### config.mk
export PLATFORM = asap7
export DESIGN_NAME = datapath_sequencer_flat
export DESIGN_NICKNAME = d
export VERILOG_FILES = /design/src/rtl/datapath_ctrl_pkg.sv /design/src/rtl/datapath_sequencer_if.sv /design/src/rtl/cw_decode.sv /design/src/rtl/datapath_sequencer.sv /design/src/flat_wrapper.sv
export SDC_FILE = /design/constraint.sdc
export NUM_CORES = 1
export LEC_CHECK = 0
export BUFFER_PORTS_ARGS = -buffer_cell BUFx2_ASAP7_75t_R
export CAP_MARGIN = 20
export CORE_MARGIN = 1
export CORE_UTILIZATION = 47
export CORNER = BC
export DETAILED_ROUTE_END_ITERATION = 10
export PLACE_DENSITY = 0.83
export SETUP_SLACK_MARGIN = 20.0
export SLEW_MARGIN = 20
export SYNTH_ARGS = -nofsm -noshare
export SYNTH_HDL_FRONTEND = slang
export SYNTH_HIERARCHICAL = 1
export SYNTH_MINIMUM_KEEP_SIZE = 0
export SYNTH_SLANG_ARGS = --single-unit
### constraint.sdc
# times in ps, capacitances in fF
create_clock -name clock -period 195 [get_ports clock]
set_input_delay 58.5 -clock clock [delete_from_list [all_inputs] [get_ports clock]]
set_output_delay 58.5 -clock clock [all_outputs]
set_load 1 [all_outputs]
### src/rtl/datapath_ctrl_pkg.sv
// Shared constants for the datapath sequencer: opcodes, ALU function selects,
// command-word field positions and FSM state encoding.
package datapath_ctrl_pkg;

    localparam int FIELD_W  = 5;
    localparam int IMM_W    = 12;
    localparam int OP_LSB   = 27;
    localparam int DA_LSB   = 22;
    localparam int SA_LSB   = 17;
    localparam int SB_LSB   = 12;
    localparam int IMM_LSB  = 0;
    localparam int SKIP_BIT = 11;

    localparam logic [4:0] OP_NOP  = 5'd0;
    localparam logic [4:0] OP_ADD  = 5'd1;
    localparam logic [4:0] OP_ADDI = 5'd2;
    localparam logic [4:0] OP_ORI  = 5'd3;
    localparam logic [4:0] OP_XOR  = 5'd4;
    localparam logic [4:0] OP_LSL  = 5'd5;
    localparam logic [4:0] OP_STUR = 5'd6;
    localparam logic [4:0] OP_LDUR = 5'd7;

    localparam logic [4:0] FS_NONE = 5'b00000;
    localparam logic [4:0] FS_ADD  = 5'b01000;
    localparam logic [4:0] FS_OR   = 5'b00100;
    localparam logic [4:0] FS_XOR  = 5'b01100;
    localparam logic [4:0] FS_LSL  = 5'b10000;

    typedef enum logic [1:0] {
        ST_IDLE   = 2'd0,
        ST_EXEC   = 2'd1,
        ST_MEM_RD = 2'd2,
        ST_WB     = 2'd3
    } state_e;

    function automatic logic [FIELD_W-1:0] field5(input logic [31:0] instr, input int lsb);
        return instr[lsb +: FIELD_W];
    endfunction

endpackage

### src/rtl/datapath_sequencer_if.sv
// Command handshake plus datapath control-word bundle between a command
// source (master) and the datapath sequencer (slave).
interface datapath_sequencer_if;
    logic [31:0] instr;
    logic        instr_valid;
    logic        instr_ready;
    logic [3:0]  status;
    logic [4:0]  DA;
    logic [4:0]  SA;
    logic [4:0]  SB;
    logic        W;
    logic [63:0] K;
    logic        BS;
    logic [4:0]  FS;
    logic        write;
    logic        selEN;
    logic        done;
    logic        illegal;

    modport master (
        output instr, instr_valid, status,
        input  instr_ready, DA, SA, SB, W, K, BS, FS, write, selEN, done, illegal
    );

    modport slave (
        input  instr, instr_valid, status,
        output instr_ready, DA, SA, SB, W, K, BS, FS, write, selEN, done, illegal
    );
endinterface

### src/rtl/cw_decode.sv
// Combinational opcode decoder producing the static part of the control word.
// W here means "this op writes the register file"; the FSM decides when.
module cw_decode
    import datapath_ctrl_pkg::*;
(
    input  logic [4:0] i_op,
    output logic       o_bs,
    output logic [4:0] o_fs,
    output logic       o_w,
    output logic       o_write,
    output logic       o_sel_en,
    output logic       o_is_load,
    output logic       o_illegal
);

    always_comb begin
        // NOTE: every output gets a default first so no path through the case infers a latch.
        o_bs      = 1'b0;
        o_fs      = FS_NONE;
        o_w       = 1'b0;
        o_write   = 1'b0;
        o_sel_en  = 1'b1;
        o_is_load = 1'b0;
        o_illegal = 1'b0;
        case (i_op)
            OP_NOP:  ;
            OP_ADD:  begin o_fs = FS_ADD; o_w = 1'b1; end
            OP_ADDI: begin o_fs = FS_ADD; o_w = 1'b1; o_bs = 1'b1; end
            OP_ORI:  begin o_fs = FS_OR;  o_w = 1'b1; o_bs = 1'b1; end
            OP_XOR:  begin o_fs = FS_XOR; o_w = 1'b1; end
            OP_LSL:  begin o_fs = FS_LSL; o_w = 1'b1; o_bs = 1'b1; end
            OP_STUR: begin
                o_fs = FS_ADD; o_bs = 1'b1; o_write = 1'b1; o_sel_en = 1'b0;
            end
            OP_LDUR: begin
                o_fs = FS_ADD; o_bs = 1'b1; o_w = 1'b1; o_sel_en = 1'b0; o_is_load = 1'b1;
            end
            default: o_illegal = 1'b1;
        endcase
    end

endmodule

### src/rtl/datapath_sequencer.sv
// Command sequencer: accepts one command word in IDLE and steps it through
// EXEC (and MEM_RD/WB for loads). Optional feature macro: DATAPATH_SEQUENCER_COND_EXEC_EN.
module datapath_sequencer
    import datapath_ctrl_pkg::*;
(
    input  logic                 clock,
    input  logic                 reset,
    datapath_sequencer_if.slave  bus
);

    state_e      r_state;
    state_e      w_next_state;
    logic [31:0] r_instr;
    logic [4:0]  w_op;
    logic        w_accept;
    logic        w_skip;
    logic        w_bs, w_w, w_write, w_sel_en, w_is_load, w_illegal;
    logic [4:0]  w_fs;

    assign w_accept = (r_state == ST_IDLE) && bus.instr_valid;
    assign w_op     = field5(r_instr, OP_LSB);

    always_ff @(posedge clock or posedge reset) begin
        if (reset) begin
            r_state <= ST_IDLE;
            r_instr <= '0;
        end else begin
            // NOTE: non-blocking so every register samples pre-edge values, matching real flops.
            r_state <= w_next_state;
            if (w_accept) r_instr <= bus.instr;
        end
    end

    cw_decode u_cw_decode (
        .i_op      (w_op),
        .o_bs      (w_bs),
        .o_fs      (w_fs),
        .o_w       (w_w),
        .o_write   (w_write),
        .o_sel_en  (w_sel_en),
        .o_is_load (w_is_load),
        .o_illegal (w_illegal)
    );

`ifdef DATAPATH_SEQUENCER_COND_EXEC_EN
    logic w_unused_flags;
    assign w_unused_flags = ^bus.status[3:1];
    assign w_skip = ((w_op == OP_ADD) || (w_op == OP_XOR)) && r_instr[SKIP_BIT] && bus.status[0];
`else
    logic w_unused_status;
    assign w_unused_status = ^{bus.status, r_instr[SKIP_BIT]};
    assign w_skip = 1'b0;
`endif

    // Selects follow the registered command, so they hold their last values in IDLE.
    assign bus.DA          = field5(r_instr, DA_LSB);
    assign bus.SA          = field5(r_instr, SA_LSB);
    assign bus.SB          = field5(r_instr, SB_LSB);
    assign bus.K           = {{(64-IMM_W){1'b0}}, r_instr[IMM_LSB +: IMM_W]};
    assign bus.BS          = w_bs;
    assign bus.FS          = w_fs;
    assign bus.selEN       = w_sel_en;
    assign bus.instr_ready = (r_state == ST_IDLE);

    always_comb begin
        w_next_state = r_state;
        bus.W        = 1'b0;
        bus.write    = 1'b0;
        bus.done     = 1'b0;
        bus.illegal  = 1'b0;
        case (r_state)
            ST_IDLE: begin
                if (bus.instr_valid) w_next_state = ST_EXEC;
            end
            ST_EXEC: begin
                bus.write   = w_write;
                bus.illegal = w_illegal;
                if (w_is_load) begin
                    w_next_state = ST_MEM_RD;
                end else begin
                    bus.W        = w_w & ~w_skip;
                    bus.done     = 1'b1;
                    w_next_state = ST_IDLE;
                end
            end
            ST_MEM_RD: w_next_state = ST_WB;
            ST_WB: begin
                bus.W        = 1'b1;
                bus.done     = 1'b1;
                w_next_state = ST_IDLE;
            end
            default: w_next_state = ST_IDLE;
        endcase
    end

endmodule

### src/flat_wrapper.sv
// flat-port wrapper written by rule: the top's interface ports become plain ports
module datapath_sequencer_flat import datapath_ctrl_pkg::*;
  (clock, reset, bus_instr, bus_instr_valid, bus_status, bus_instr_ready, bus_DA, bus_SA, bus_SB, bus_W, bus_K, bus_BS, bus_FS, bus_write, bus_selEN, bus_done, bus_illegal);
  datapath_sequencer_if bus_i ();
  input  logic clock;
  input  logic reset;
  input wire logic [$bits(bus_i.instr)-1:0] bus_instr;
  input wire logic [$bits(bus_i.instr_valid)-1:0] bus_instr_valid;
  input wire logic [$bits(bus_i.status)-1:0] bus_status;
  output wire logic [$bits(bus_i.instr_ready)-1:0] bus_instr_ready;
  output wire logic [$bits(bus_i.DA)-1:0] bus_DA;
  output wire logic [$bits(bus_i.SA)-1:0] bus_SA;
  output wire logic [$bits(bus_i.SB)-1:0] bus_SB;
  output wire logic [$bits(bus_i.W)-1:0] bus_W;
  output wire logic [$bits(bus_i.K)-1:0] bus_K;
  output wire logic [$bits(bus_i.BS)-1:0] bus_BS;
  output wire logic [$bits(bus_i.FS)-1:0] bus_FS;
  output wire logic [$bits(bus_i.write)-1:0] bus_write;
  output wire logic [$bits(bus_i.selEN)-1:0] bus_selEN;
  output wire logic [$bits(bus_i.done)-1:0] bus_done;
  output wire logic [$bits(bus_i.illegal)-1:0] bus_illegal;
  assign bus_i.instr = bus_instr;
  assign bus_i.instr_valid = bus_instr_valid;
  assign bus_i.status = bus_status;
  assign bus_instr_ready = bus_i.instr_ready;
  assign bus_DA = bus_i.DA;
  assign bus_SA = bus_i.SA;
  assign bus_SB = bus_i.SB;
  assign bus_W = bus_i.W;
  assign bus_K = bus_i.K;
  assign bus_BS = bus_i.BS;
  assign bus_FS = bus_i.FS;
  assign bus_write = bus_i.write;
  assign bus_selEN = bus_i.selEN;
  assign bus_done = bus_i.done;
  assign bus_illegal = bus_i.illegal;
  datapath_sequencer u_core (.clock(clock), .reset(reset), .bus(bus_i));
endmodule
# [Yosys cells after proc, flatten, opt, wreduce, memory -nomap -nowiden]
# Index checks and enable logic that the tools add are counted.
[word_totals] word_cells=37 inputBits=39 regBits=34
[op_classes] eq_ne=11 n_mux=16 n_reduce_logical=8
[ops] op="equality test 5 x 3 -> 1 bit (second input constant)" n=4
[ops] op="one-hot mux 5 bit (4 select lines)" n=1
[ops] op="equality test 5 x 2 -> 1 bit (second input constant)" n=2
[ops] op="two-way mux 1 bit" n=10
[ops] op="one-hot mux 2 bit (4 select lines)" n=1
[ops] op="OR reduction 8 bit" n=1
[ops] op="OR reduction 6 bit" n=1
[ops] op="equality test 5 x 1 -> 1 bit (second input constant)" n=1
[ops] op="logical NOT 5 bit" n=1
[ops] op="OR reduction 5 bit" n=1
[ops] op="equality test 2 bit (second input constant)" n=2
[ops] op="two-way mux 2 bit" n=2
[ops] op="one-hot mux 1 bit (2 select lines)" n=2
[ops] op="OR reduction 4 bit" n=1
[ops] op="equality test 2 x 1 -> 1 bit (second input constant)" n=1
[ops] op="logical NOT 2 bit" n=1
[ops] op="inequality test 2 bit (second input constant)" n=1
[ops] op="OR reduction 2 bit" n=1
[ops] op="logical AND 1 bit" n=1

# [Longest topological paths before layout]
# Gate-level depths: netlist of run 1.
[depth] depth_word=5 mapped_depth=6 mapped_depth_nobuf=6

# [Modules after synthesis]
# The synthesis of run 1 kept the hierarchy.
[by_module_without_submodules] mod="datapath_sequencer" area_per_inst_um2=28.271 cells_per_inst=231 seq_area_each_um2=12.889 instances=1
[by_module_without_submodules] mod="cw_decode" area_per_inst_um2=2.070 cells_per_inst=23 seq_area_each_um2=0.000 instances=1

# [Least setup slack after synthesis of run 1]
# No wires, ideal clock.
[synth_path] path_kind="reg2out" startpoint="reg u_core.r_instr[31]" endpoint="out bus_W" t_arrival_ps=131.7 setup_slack_ps=4.8 path_buffers=0 path_stages_with_launch=7 required_time_ps=136.5 path_cell_list="DFFASRHQNx1 INVx1 NOR2x1 AND4x2 INVx1 AO21x1 AND2x2"
[synth_lines] element="start, declared" line_no="datapath_sequencer.sv:13" rtl="logic [31:0] r_instr;"
[synth_lines] element="start signal, assigned" line_no="datapath_sequencer.sv:30" rtl="if (w_accept) r_instr <= bus.instr;"
[synth_lines] element="equality test 5 x 3 -> 1 bit" line_no="cw_decode.sv:25" rtl="case (i_op)"
[synth_lines] element="two-way mux 1 bit" line_no="cw_decode.sv:25"
[synth_lines] element="via u_core.w_is_load" line_no="datapath_sequencer.sv:17" rtl="logic w_bs, w_w, w_write, w_sel_en, w_is_load, w_illegal;"
[synth_lines] element="two-way mux 1 bit" line_no="datapath_sequencer.sv:78" rtl="if (w_is_load) begin"
[synth_lines] element="one-hot mux 1 bit (2 select lines)" line_no="datapath_sequencer.sv:71" rtl="case (r_state)"
[synth_lines] element="end, declared" line_no="flat_wrapper.sv:14" rtl="output wire logic [$bits(bus_i.W)-1:0] bus_W;"
# The timed path passes the listed nets, and every way through them passes these cells.

# [Final worst setup path of run 1]
[layout_path] startpoint="reg u_core.r_instr[30]" endpoint="out bus_W"
# Same word-level chain as after synthesis.

==> results of run 1 <==
## per-stage QoR
step | cells | total power (uW) | setup TNS, ps
after floorplan | 339 | 691.2 | 0
after global placement | 393 | 724.6 | -10.81
after detailed placement | 393 | 729.4 | -12.73
after CTS | 406 | 895.8 | -278.8
after global routing | 407 | 932.5 | -330.7
final | 407 | 897.6 | -265.6
## layout make-up
| cell class | count | area, sq um |
|---|---|---|
| clock inverters | 1 | 0.07290 |
| tie cells | 88 | 3.849 |
| fillers | 369 | 25.49 |
| clock buffers | 6 | 0.5395 |
| multi-input cells | 88 | 8.792 |
| well taps | 58 | 1.691 |
| inverters | 41 | 1.939 |
| repair buffers | 91 | 7.319 |
| flip-flops and latches | 34 | 12.89 |
## critical path, cell delays in order, from the launching register on
cell and delay [ps]:
DFFASRHQNx1_ASAP7_75t_R 46, INVx1_ASAP7_75t_R 9, NOR2x1_ASAP7_75t_R 14, AND4x2_ASAP7_75t_R 30, INVx2_ASAP7_75t_R 6, AO21x1_ASAP7_75t_R 14, AND2x2_ASAP7_75t_R 13, BUFx3_ASAP7_75t_R 12
## cell usage after synthesis
cell type	count
AND2x2_ASAP7_75t_R	4
AND3x1_ASAP7_75t_R	4
AND4x2_ASAP7_75t_R	2
AO21x1_ASAP7_75t_R	3
AOI21x1_ASAP7_75t_R	1
BUFx2_ASAP7_75t_R	81
BUFx4f_ASAP7_75t_R	3
BUFx6f_ASAP7_75t_R	4
DFFASRHQNx1_ASAP7_75t_R	34
INVx1_ASAP7_75t_R	40
INVx2_ASAP7_75t_R	1
NAND2x1_ASAP7_75t_R	32
NAND3x2_ASAP7_75t_R	1
NOR2x1_ASAP7_75t_R	1
OA211x2_ASAP7_75t_R	1
OA21x2_ASAP7_75t_R	35
OR3x1_ASAP7_75t_R	2
TIEHIx1_ASAP7_75t_R	1
TIELOx1_ASAP7_75t_R	2
XOR2x2_ASAP7_75t_R	2
## cells in the final DEF, fill, tap and decap left out, types with 3 or more instances in the layout
| cell type | instances |
|---|---|
| OA21x2_ASAP7_75t_R | 35 |
| BUFx3_ASAP7_75t_R | 27 |
| DFFASRHQNx1_ASAP7_75t_R | 34 |
| INVx1_ASAP7_75t_R | 32 |
| BUFx2_ASAP7_75t_R | 65 |
| TIEHIx1_ASAP7_75t_R | 34 |
| AND3x1_ASAP7_75t_R | 4 |
| TIELOx1_ASAP7_75t_R | 54 |
| AO21x1_ASAP7_75t_R | 3 |
| NAND2x1_ASAP7_75t_R | 31 |
| AND2x2_ASAP7_75t_R | 3 |
| BUFx6f_ASAP7_75t_R | 4 |
| INVx2_ASAP7_75t_R | 8 |
## worst max-delay path by stage
| stage | to | cells past startpoint |
|---|---|---|
| detailed placement | bus_W | 6 |
| floorplan | bus_W | 6 |
| finish | bus_W | 7 |
| global route | bus_W | 7 |
| global placement | bus_W | 6 |
| CTS | bus_W | 7 |
## state kept, by name, summed over array words and instances, names as in the netlist
| signal | count |
|---|---|
| u_core/r_state | 2 |
| u_core/r_instr | 32 |
## per-layer routing
metal  track usage  part of all wire  up-vias
M5         0.04766              0.13        0
M7               0                 0        -
M3          0.1201              0.43      155
M4         0.04612              0.14       83
M1               -                 -      781
M6               0                 0        0
M2          0.1067              0.30      989
## logic make-up (layout without fill, tap and decap cells)
family / Yosys count / count (layout)
flops: 34 / 34
simple gates: 46 / 46
xor+xnor: 2 / 2
compound gates: 40 / 40
buf+inv: 129 / 139
other cells: 3 / 88
## power groups by stage
stage	logic (uW)	clock network (uW)	registers, uW
after detailed placement	357	0	372
after CTS	380	150	366
after global placement	353	0	371
final	385	147	366
after global routing	405	158	370
after floorplan	319	0	372
## timing repair
item / 4_1_cts / 5_1_grt
setup buffers: 6 / 1
pin swaps: 6 / 5
endpoints found under the setup margin: 10 / 15
gates resized for setup: 17 / 4
==> reports/qor.yml, run 1 <==
synthesis:
  synthesis.instances: 254
  synthSimpleGateAreaFrac: 0.1413
  postSynthRegisterBits: 34
  seq_area_frac_synth: 0.4248
  mappedNetlistArea_sq_um: 30.34
  main_combinational_cell_family_by_area_after_synthesis: "buffers and inverters"
  post-synth-top-area-cell: "DFFASRHQNx1_ASAP7_75t_R"
  synth_top_cell_area_share: 0.4248
  ys.warnings.count: 34
  postSynthAreaPerCell_sq_um: 0.1195
  synthDistinctLibCells: 20
  yosys.area_share.xor_xnor: 0.01057
  yosys-top-cells-area: "DFFASRHQNx1_ASAP7_75t_R (42%), BUFx2_ASAP7_75t_R (19%), OA21x2_ASAP7_75t_R (12%)"
  synth_compound_area_frac: 0.1341
  synth-adder-area-share: 0
clocking:
  clkSinkCount: 34
  cts-htree-levels: 2
  clk-insertion-delay-late_ps: 37
  clock_tree_from_tritoncts: "done"
  ctsRootBufferMaster: "BUFx2_ASAP7_75t_R"
  num_cts_buffers: 5
  cts.path.max_buffers: 2
  clk_transition_reported_paths_ps: 24
  post_cts_hold_buffer_count: 0
power:
  leakagePower_uw: 0.01820
  vdd_ir_drop_max_uv: 4597
  combinationalPowerShare: 0.429
  switching_power_uw: 298.1
  switching_share: 0.3321
  intPower_uw: 599.5
  power-per-cell-area_nw_per_um2: 24200
  share_clk_of_total_power: 0.163
  seqPwrFrac: 0.408
setup_path:
  worst-endpoint-arrival_ps: 181
  worst_setup_path_start_kind: "flop"
  rrSetupSlack_ps: 24
  critical_path_peak_fanout: 4
  criticalPathCategory: "reg2out"
  reg2reg_depth: 6
  reg2reg_to: "u_core/r_instr[16]"
  rr_startpoint: "u_core/r_state[1]"
  cp_data_required_time_ps: 137
  timing.critical_path.from: "u_core/r_instr[30]"
  critical_path_endpoint_category: "output port"
die:
  die_x_um: 10.03
  die_h_um: 10.03
  floorplan.initialDensity: 0.4849
  io-pin-count: 130
  coreArea_sq_um: 62.58
  die_area_sq_um: 100.7
  core.rowCount: 29
timing:
  tightest_slew_ps: 75.52
  finalHoldViolCount: 0
  finalCritPeriodShare: 1.230
  finalHoldWorstSlack_ps: 32.17
  final.setup_skew_ps: 2.339
  timing_max_transition_violations_final: 0
  finalWorstPathRequiredPeriod_ps: 239.8
  unrepaired_setup_endpoints_after_global_routing: "true"
  final_critical_path_setup_slack_ps: -44.79
  report.final.setup_viol: 9
  timing.fmax_mhz: 4170
  max_slew_margin: 0.7640
detailed_routing:
  detail_route.wl_per_cell_um: 1.285
  route.layer.m2.wl_um: 157
  m3WireLength_um: 226
  totalWireLength_um: 523
  first_iteration_detailed_routing_drc_count: 9
  m4_wirelength_um: 71
  dr_total_vias: 2008
  detailedRoute.firstPassIterationCount: 2
  drt-vias-per-instance: 4.934
  drt_drc_violations_left: 0
  remaining_antenna_violation_count: 0
worst_hold_path:
  min_from: "bus_instr[13]"
  worst_hold_path_depth: 2
  class_of_the_tightest_hold_or_removal_check: "in2reg"
  timing.hold.worst_endpoint: "u_core/r_instr[13]"
global_route:
  grt_pass1_wl_um: 833
  grt_pass1_vias: 2041
  gr-usage-all-layers: 0.06428
  grt_overflow_total: 0
  grt_max_degree: 37
final_layout:
  fin_nets: 388
  final_layout_size_suffix_gt1_frac: 0.4384
  design_area_sq_um: 37.09
  finish.utilization: 0.5927
  layout-area-overhead-vs-synth_pct: 22.25
  n_antenna_cell: 0
place:
  final_weighted_congestion_of_routability_driven_global_placement: 0.5494
  place_area_sq_um: 35.39
  detailedPlacementHpwl_um: 425.9
  pre_cts_ws_ps: -12.60
  numPortBuffers: 71
flow_run:
  maxCapViolCount: 0
status:
  failed_checks: "negative setup slack"
  outcome: "complete, but fails checks"
(Power assumes the default switching activity.)
==> run 2, diff against run 1 <==
==> constraint.sdc (replaced) <==
# times in ps, capacitances in fF
create_clock -name clock -period 235 [get_ports clock]
set_input_delay 11.75 -clock clock [delete_from_list [all_inputs] [get_ports clock]]
set_output_delay 11.75 -clock clock [all_outputs]
set_load 1 [all_outputs]
==> run 2 against run 1 <==
Effect of this change:
- the run now ends clean
- critical path depth fell by 1
- sequential share of layout area fell by 2.5 points
- wire length rose by 15%
- combinational power fell by 23%
- core utilization rose by 4.7 points
- critical path type unchanged
- largest cell class unchanged
- largest power group is now registers
- highest routed layer unchanged
==> reports/qor.yml, run 2 (synthesis results as in run 1) <==
clocking:
  ctsRootBufferMaster: "BUFx2_ASAP7_75t_R"  # unchanged
  num_cts_buffers: 5  # unchanged
  clk_transition_reported_paths_ps: 21  # was 24 ps
  cts-htree-levels: 2  # unchanged
  post_cts_resized: 0  # was 17
  clk-insertion-delay-late_ps: 36  # was 37 ps
  clock_tree_from_tritoncts: "done"  # unchanged
  cts.path.max_buffers: 2  # unchanged
  clkSinkCount: 34  # unchanged
setup_path:
  criticalPathCategory: "reg2out"  # unchanged
  critical_path_peak_fanout: 8  # was 4
  slowest_delay_ps: 47  # was 46 ps
  reg2reg_to: "u_core/r_instr[7]"  # was u_core/r_instr[16]
  worst_setup_path_start_kind: "flop"  # unchanged
  timing.critical_path.cells: "INVx1 -> XOR2x2 -> OA21x2 -> AO21x1 -> AND2x2 -> BUFx2"  # was INVx1 -> NOR2x1 -> AND4x2 -> INVx2 -> AO21x1 -> AND2x2 -> BUFx3
  cpLargestDelayFamily: "flip-flops"  # was simple AND/OR/NAND/NOR gates
  reg2reg_depth: 3  # was 6
  cp.buffers_inverters: 2  # was 3
  worst-endpoint-arrival_ps: 195  # was 181 ps
  rr_startpoint: "u_core/r_state[1]"  # unchanged
  critical-path-slowest-cell: "DFFASRHQNx1_ASAP7_75t_R"  # unchanged
  critical_path_endpoint_category: "output port"  # unchanged
  rrSetupSlack_ps: 60  # was 24 ps
  cp_data_required_time_ps: 223  # was 137 ps
global_route:
  grt_overflow_total: 0  # unchanged
  grt_pass1_vias: 2294  # was 2041
  grt_pass1_wl_um: 961  # was 833 um
  gr-usage-all-layers: 0.07418  # was 0.06428
  grt_max_degree: 39  # was 37
die:
  floorplan.initialDensity: 0.4849  # unchanged
  coreArea_sq_um: 62.58  # unchanged
  die_x_um: 10.03  # unchanged
  io-pin-count: 130  # unchanged
  die_area_sq_um: 100.7  # unchanged
  core.rowCount: 29  # unchanged
  die_h_um: 10.03  # unchanged
timing:
  finalCritPeriodShare: 0.8805
  setup-tns-final_ps: 0  # was -265.6 ps
  final.setup_skew_ps: 2.423  # was 2.339 ps
  timing_max_transition_violations_final: 0  # unchanged
  tightest_slew_ps: 100.6  # was 75.52 ps
  max_slew_margin: 0.6856  # was 0.7640
  finalWorstPathRequiredPeriod_ps: 206.9
  finalHoldViolCount: 0  # unchanged
  report.final.setup_viol: 0  # was 9
  finalHoldWorstSlack_ps: 4.094  # was 32.17 ps
  timing.fmax_mhz: 4833
  unrepaired_setup_endpoints_after_global_routing: "false"  # was true
final_layout:
  most-common-layout-cells: "BUFx2_ASAP7_75t_R (143), TIELOx1_ASAP7_75t_R (54), INVx1_ASAP7_75t_R (40)"  # was BUFx2_ASAP7_75t_R (65), TIELOx1_ASAP7_75t_R (54), OA21x2_ASAP7_75t_R (35)
  fillers: 350  # was 369
  final_layout_size_suffix_gt1_frac: 0.4862  # was 0.4384
  fin_nets: 437  # was 388
  top_regs: "u_core/r_instr (32), u_core/r_state (2)"  # unchanged
  layout-area-overhead-vs-synth_pct: 31.86  # was 22.25%
  final_common_cell: "BUFx2_ASAP7_75t_R"  # unchanged
  finish.utilization: 0.6393  # was 0.5927
  regMostFlops: "u_core/r_instr"  # unchanged
  n_antenna_cell: 0  # unchanged
  largest_register_ff_count: 32  # unchanged
detailed_routing:
  drt-vias-per-instance: 4.891  # was 4.934
  detailedRoute.firstPassIterationCount: 3  # was 2
  dr_total_vias: 2235  # was 2008
  m4_wirelength_um: 77  # was 71 um
  first_iteration_detailed_routing_drc_count: 38  # was 9
  route.layer.m2.wl_um: 166  # was 157 um
  detail_route.wl_per_cell_um: 1.311  # was 1.285 um
  m3WireLength_um: 299  # was 226 um
  drt_drc_violations_left: 0  # unchanged
  totalWireLength_um: 599  # was 523 um
  remaining_antenna_violation_count: 0  # unchanged
place:
  detailedPlacementHpwl_um: 437  # was 425.9 um
  final_weighted_congestion_of_routability_driven_global_placement: 0.5628  # was 0.5494
  numPortBuffers: 71  # unchanged
worst_hold_path:
  min_from: "bus_instr_valid"  # was bus_instr[13]
  timing.hold.worst_endpoint: "u_core/r_state[0]"  # was u_core/r_instr[13]
  worst_hold_path_depth: 3  # was 2
  class_of_the_tightest_hold_or_removal_check: "in2reg"  # unchanged
flow_run:
  maxCapViolCount: 0  # unchanged
power:
  vdd_ir_drop_max_uv: 4032  # was 4597 uV
  leakagePower_uw: 0.01879  # was 0.01820 uW
  power-per-cell-area_nw_per_um2: 18890  # was 24200 nW/um^2
status:
  outcome: "complete, no violations"  # was complete, but fails checks
==> run 2: cell count changes in the layout (fill, tap and decap cells not counted) <==
cell,change
AND2x2_ASAP7_75t_R,+1
AND2x4_ASAP7_75t_R,-1
BUFx12_ASAP7_75t_R,+1
BUFx2_ASAP7_75t_R,+78
BUFx3_ASAP7_75t_R,-24
BUFx6f_ASAP7_75t_R,-4
INVx1_ASAP7_75t_R,+8
INVx2_ASAP7_75t_R,-7
INVx3_ASAP7_75t_R,-2
NAND2x1_ASAP7_75t_R,+1
NAND2x2_ASAP7_75t_R,-1
==> run 2: area by class of cell <==
class,count,area (sq um),share of cell area
multi-input combinational,88,8.675,0.2168
tie,88,3.849,0.09621
timing repair buffer,140,10.25,0.2562
clock buffer,8,0.8456,0.02114
tap,58,1.691,0.04227
sequential,34,12.89,0.3222
inverter,41,1.808,0.04519
==> run 2: tightest hold or removal path, stage by stage <==
cell and delay, ps:
BUFx2_ASAP7_75t_R 10, BUFx2_ASAP7_75t_R 15, OA21x2_ASAP7_75t_R 17
==> run 2: worst max path at each step <==
stage                       start            endpoint  slack, ps  cells past startpoint
2_1_floorplan   u_core/r_state[1]  u_core/r_instr[15]         90                      3
3_3_place_gp    u_core/r_state[1]   u_core/r_instr[9]         66                      3
3_5_place_dp    u_core/r_state[1]  u_core/r_instr[11]         65                      3
4_1_cts        u_core/r_instr[29]               bus_W         27                      6
5_1_grt        u_core/r_instr[29]               bus_W         20                      6
6_report       u_core/r_instr[29]               bus_W         28                      6
==> run 2: timing repair <==
action,CTS,global route
setup endpoints to repair,0,0
setup buffers,0,0
hold buffers,66,0
hold endpoints to repair,48,0
==> run 2: report_power, final <==
part	switching, uW	leakage [uW]	total (uW)	internal, uW
Sequential	40.1	0.00415	306	266
Combinational	133	0.0140	298	164
Clock	70.3	0.000641	152	81.6
==> run 2: through the flow <==
| step | cell area (sq um) | worst slack, ps | total power [uW] | std cells |
|---|---|---|---|---|
| finish | 40.01 | 28.08 | 755.9 | 457 |
| CTS | 40.01 | 26.54 | 757.4 | 457 |
| floorplan | 34.06 | 89.78 | 572.5 | 339 |
| global placement | 34.35 | 66.40 | 579.4 | 383 |
| detailed placement | 34.35 | 65.44 | 584.3 | 383 |
| global route | 40.01 | 20.26 | 784.4 | 457 |
==> run 2: metal layers <==
layer	global-route usage	vias to the layer above	part of all wire
M5	0.03702	0	0.092
M6	0	0	0
M2	0.1182	1108	0.28
M1	-	880	-
M7	0	-	0
M3	0.1603	172	0.50
M4	0.04776	75	0.13
==> run 3, diff against run 2 <==
ABC_AREA = 1   (was not set)
ABC_CLOCK_PERIOD_IN_PS = 235   (was not set)
CORE_UTILIZATION = 48   (was 47)
PLACE_DENSITY = 0.82   (was 0.83)
==> run 3 against run 2 <==
Effect of this change:
- cell count rose by 10%
- register-to-register slack lost 2 ps
- sequential power increased by 35%
- wire length increased by 12%
- via count is 13% higher
- global-route usage rose by 0.34 points
==> reports/qor.yml, run 3 <==
status:
  outcome: "complete, no violations"  # unchanged
die:
  die_area_sq_um: 109.4  # was 100.7 sq um
  coreArea_sq_um: 70.51  # was 62.58 sq um
  die_x_um: 10.46  # was 10.03 um
  floorplan.initialDensity: 0.4874  # was 0.4849
  die_h_um: 10.46  # was 10.03 um
  io-pin-count: 130  # unchanged
  core.rowCount: 31  # was 29
detailed_routing:
  drt-vias-per-instance: 5.014  # was 4.891
  first_iteration_detailed_routing_drc_count: 40  # was 38
  drt_drc_violations_left: 0  # unchanged
  detail_route.wl_per_cell_um: 1.325  # was 1.311 um
  remaining_antenna_violation_count: 0  # unchanged
  dr_total_vias: 2527  # was 2235
  detailedRoute.firstPassIterationCount: 3  # unchanged
  totalWireLength_um: 668  # was 599 um
clocking:
  clk-insertion-delay-late_ps: 37  # was 36 ps
  clock_tree_from_tritoncts: "done"  # unchanged
  ctsRootBufferMaster: "BUFx2_ASAP7_75t_R"  # unchanged
  cts.path.max_buffers: 2  # unchanged
  cts-htree-levels: 2  # unchanged
  num_cts_buffers: 5  # unchanged
  clk_transition_reported_paths_ps: 23  # was 21 ps
  clkSinkCount: 34  # unchanged
power:
  seqPwrFrac: 0.312  # was 0.405
  leakagePower_uw: 0.01779  # was 0.01879 uW
  switching_power_uw: 579.2  # was 243.6 uW
  share_clk_of_total_power: 0.118  # was 0.201
  vdd_ir_drop_max_uv: 7568  # was 4032 uV
  power-per-cell-area_nw_per_um2: 29990  # was 18890 nW/um^2
  switching_share: 0.4391  # was 0.3223
  intPower_uw: 739.9  # was 512.3 uW
  combinationalPowerShare: 0.569  # was 0.394
  finalPower_uw: 1319  # was 755.9 uW
final_layout:
  layout-area-overhead-vs-synth_pct: 28.00  # was 31.86%
  largest_register_ff_count: 32  # unchanged
  regMostFlops: "u_core/r_instr"  # unchanged
  final_layout_size_suffix_gt1_frac: 0.3688  # was 0.4862
  n_antenna_cell: 0  # unchanged
  final_common_cell: "BUFx2_ASAP7_75t_R"  # unchanged
  fin_nets: 480  # was 437
  top_regs: "u_core/r_instr (32), u_core/r_state (2)"  # unchanged
  layout.area.seq_sq_um: 12.89  # unchanged
  fillers: 400  # was 350
  most-common-layout-cells: "BUFx2_ASAP7_75t_R (142), INVx1_ASAP7_75t_R (71), OAI21x1_ASAP7_75t_R (65)"  # was BUFx2_ASAP7_75t_R (143), TIELOx1_ASAP7_75t_R (54), INVx1_ASAP7_75t_R (40)
  area_occupied_by_multi_input_gates_sq_um: 10.67  # was 8.675 sq um
place:
  detailedPlacementHpwl_um: 491.6  # was 437 um
  final_weighted_congestion_of_routability_driven_global_placement: 0.5157  # was 0.5628
  numPortBuffers: 71  # unchanged
synthesis:
  seq_area_frac_synth: 0.3751  # was 0.4248
  asyncSetResetFlopFracSynth: 1.000  # unchanged
  synthesis.instances: 298  # was 254
  synth.cells.most_frequent: "BUFx2_ASAP7_75t_R (81), INVx1_ASAP7_75t_R (75), OAI21x1_ASAP7_75t_R (65)"  # was BUFx2_ASAP7_75t_R (81), INVx1_ASAP7_75t_R (40), OA21x2_ASAP7_75t_R (35)
  ys.warnings.count: 34  # unchanged
  synthMostInstantiatedCell: "BUFx2_ASAP7_75t_R"  # unchanged
  post-synth-top-area-cell: "DFFASRHQNx1_ASAP7_75t_R"  # unchanged
  ys.flop_type: "DFFASRHQNx1_ASAP7_75t_R"  # unchanged
  postSynthRegisterBits: 34  # unchanged
  synth_top_cell_area_share: 0.3751  # was 0.4248
  yosys-top-cells-area: "DFFASRHQNx1_ASAP7_75t_R (38%), OAI21x1_ASAP7_75t_R (22%), BUFx2_ASAP7_75t_R (17%)"  # was DFFASRHQNx1_ASAP7_75t_R (42%), BUFx2_ASAP7_75t_R (19%), OA21x2_ASAP7_75t_R (12%)
  mappedNetlistArea_sq_um: 34.37  # was 30.34 sq um
  postSynthAreaPerCell_sq_um: 0.1153  # was 0.1195 sq um
  synthDistinctLibCells: 21  # was 20
global_route:
  grt_overflow_total: 0  # unchanged
  grt_max_degree: 33  # was 39
  grt_pass1_wl_um: 1117  # was 961 um
  grt_pass1_vias: 2656  # was 2294
  gr-usage-all-layers: 0.07758  # was 0.07418
setup_path:
  cp_data_required_time_ps: 223  # about the same
  crit_cells: 8  # was 6
  critical-path-slowest-cell: "DFFASRHQNx1_ASAP7_75t_R"  # unchanged
  timing.critical_path.from: "u_core/r_instr[27]"  # was u_core/r_instr[29]
  slowest_delay_ps: 42  # was 47 ps
  cp.buffers_inverters: 3  # was 2
  rr_startpoint: "u_core/r_state[1]"  # unchanged
  reg2reg_to: "u_core/r_instr[10]"  # was u_core/r_instr[7]
  reg2reg_depth: 3  # unchanged
  cpLargestDelayFamily: "buffers and inverters"  # was flip-flops
  worst_setup_path_start_kind: "flop"  # unchanged
  criticalPathCategory: "reg2out"  # unchanged
  rrSetupSlack_ps: 57  # was 60 ps
  timing.critical_path.cells: "INVx1 -> XNOR2x1 -> NOR2x1 -> NOR2x1 -> NAND2x1 -> OAI21x1 -> INVx1 -> BUFx2"  # was INVx1 -> XOR2x2 -> OA21x2 -> AO21x1 -> AND2x2 -> BUFx2
  critical_path_peak_fanout: 6  # was 8
  worst-endpoint-arrival_ps: 194  # was 195 ps
  critical_path_endpoint_category: "output port"  # unchanged
timing:
  report.final.setup_viol: 0  # unchanged
  timing.fmax_mhz: 4872  # was 4833 MHz
  finalWorstPathRequiredPeriod_ps: 205.3  # was 206.9 ps
  finalHoldViolCount: 0  # unchanged
  max_slew_margin: 0.5436  # was 0.6856
  finalCritPeriodShare: 0.8735  # was 0.8805
  tightest_slew_ps: 146.0  # was 100.6 ps
  timing_max_transition_violations_final: 0  # unchanged
  setup-tns-final_ps: 0  # unchanged
  unrepaired_setup_endpoints_after_global_routing: "false"  # unchanged
  final.setup_skew_ps: 2.514  # was 2.423 ps
worst_hold_path:
  worst_hold_path_depth: 3  # unchanged
  min_from: "bus_instr_valid"  # unchanged
  class_of_the_tightest_hold_or_removal_check: "in2reg"  # unchanged
  timing.hold.worst_endpoint: "u_core/r_state[0]"  # unchanged
flow_run:
  maxCapViolCount: 0  # unchanged
run 3: cell count changes after synthesis, sizes merged, moves of 4 or more:
cell | before | now
BUF | 88 | 92
INV | 41 | 76
NAND2 | 32 | 6
NOR2 | 1 | 11
OA21 | 35 | 1
OAI21 | 0 | 65
run 3: timing repair:
item                                   4_1_cts  5_1_grt
endpoints found under the hold margin       49        0
hold buffers                                66        0
setup endpoints to repair                    0        1
gates resized for setup                      0        4
setup buffers                                0        1
run 3: tightest hold or removal path, delay by kind of cell:
| family | cells | cell delay (ps) |
|---|---|---|
| AOI/OAI and AO/OA | 1 | 17 |
| buffers and inverters | 2 | 26 |
run 3: cells by family after synthesis:
group | after synthesis | synth area share
other | 3 | 0.003818
and+or+nand+nor | 24 | 0.07594
xor gates and xnor gates | 1 | 0.005091
AOI/OAI and AO/OA | 68 | 0.2295
DFF | 34 | 0.3751
buffers and inverters | 168 | 0.3106
run 3: layer usage:
metal	up-vias	GRT usage	routed length [um]
M1	991	-	-
M5	0	0.04168	62
M6	0	0	0
M4	72	0.03931	73
M7	-	0	0
M3	168	0.1562	319
M2	1296	0.1439	213
run 3: worst max-delay path by stage:
stage,slack (ps),endpoint
3_5_place_dp,68,u_core/r_instr[10]
2_1_floorplan,91,bus_W
4_1_cts,22,bus_W
5_1_grt,22,bus_W
6_report,30,bus_W
3_3_place_gp,68,bus_W
run 3: power by group through the flow:
stage	sequential (uW)	clock (uW)	combinational [uW]
after detailed placement	417	0	723
final	412	156	751
after floorplan	407	0	700
after CTS	410	160	748
after global placement	414	0	714
after global routing	418	166	792
run 3: final cells by class:
cell class              count  share of cell area
flip-flops and latches     34              0.2930
multi-input cells          93              0.2426
repair buffers            143              0.2390
tie cells                  88             0.08750
inverters                  76             0.07723
well taps                  62             0.04110
clock buffers               7             0.01757
clock inverters             1            0.001989
run 3: stage by stage:
| step | instance area (sq um) | utilization | setup slack [ps] | hold slack, ps | instances |
|---|---|---|---|---|---|
| 3_5_place_dp | 38.17 | 0.5414 | 67.74 | 24.76 | 429 |
| 3_3_place_gp | 38.17 | 0.5414 | 67.68 | 24.55 | 429 |
| 6_report | 43.99 | 0.6239 | 29.73 | 3.192 | 504 |
| 2_1_floorplan | 38.08 | - | 91.03 | 12.35 | 383 |
| 5_1_grt | 43.99 | 0.6239 | 21.66 | 1.754 | 504 |
| 4_1_cts | 43.84 | 0.6218 | 22.46 | 1.560 | 503 |
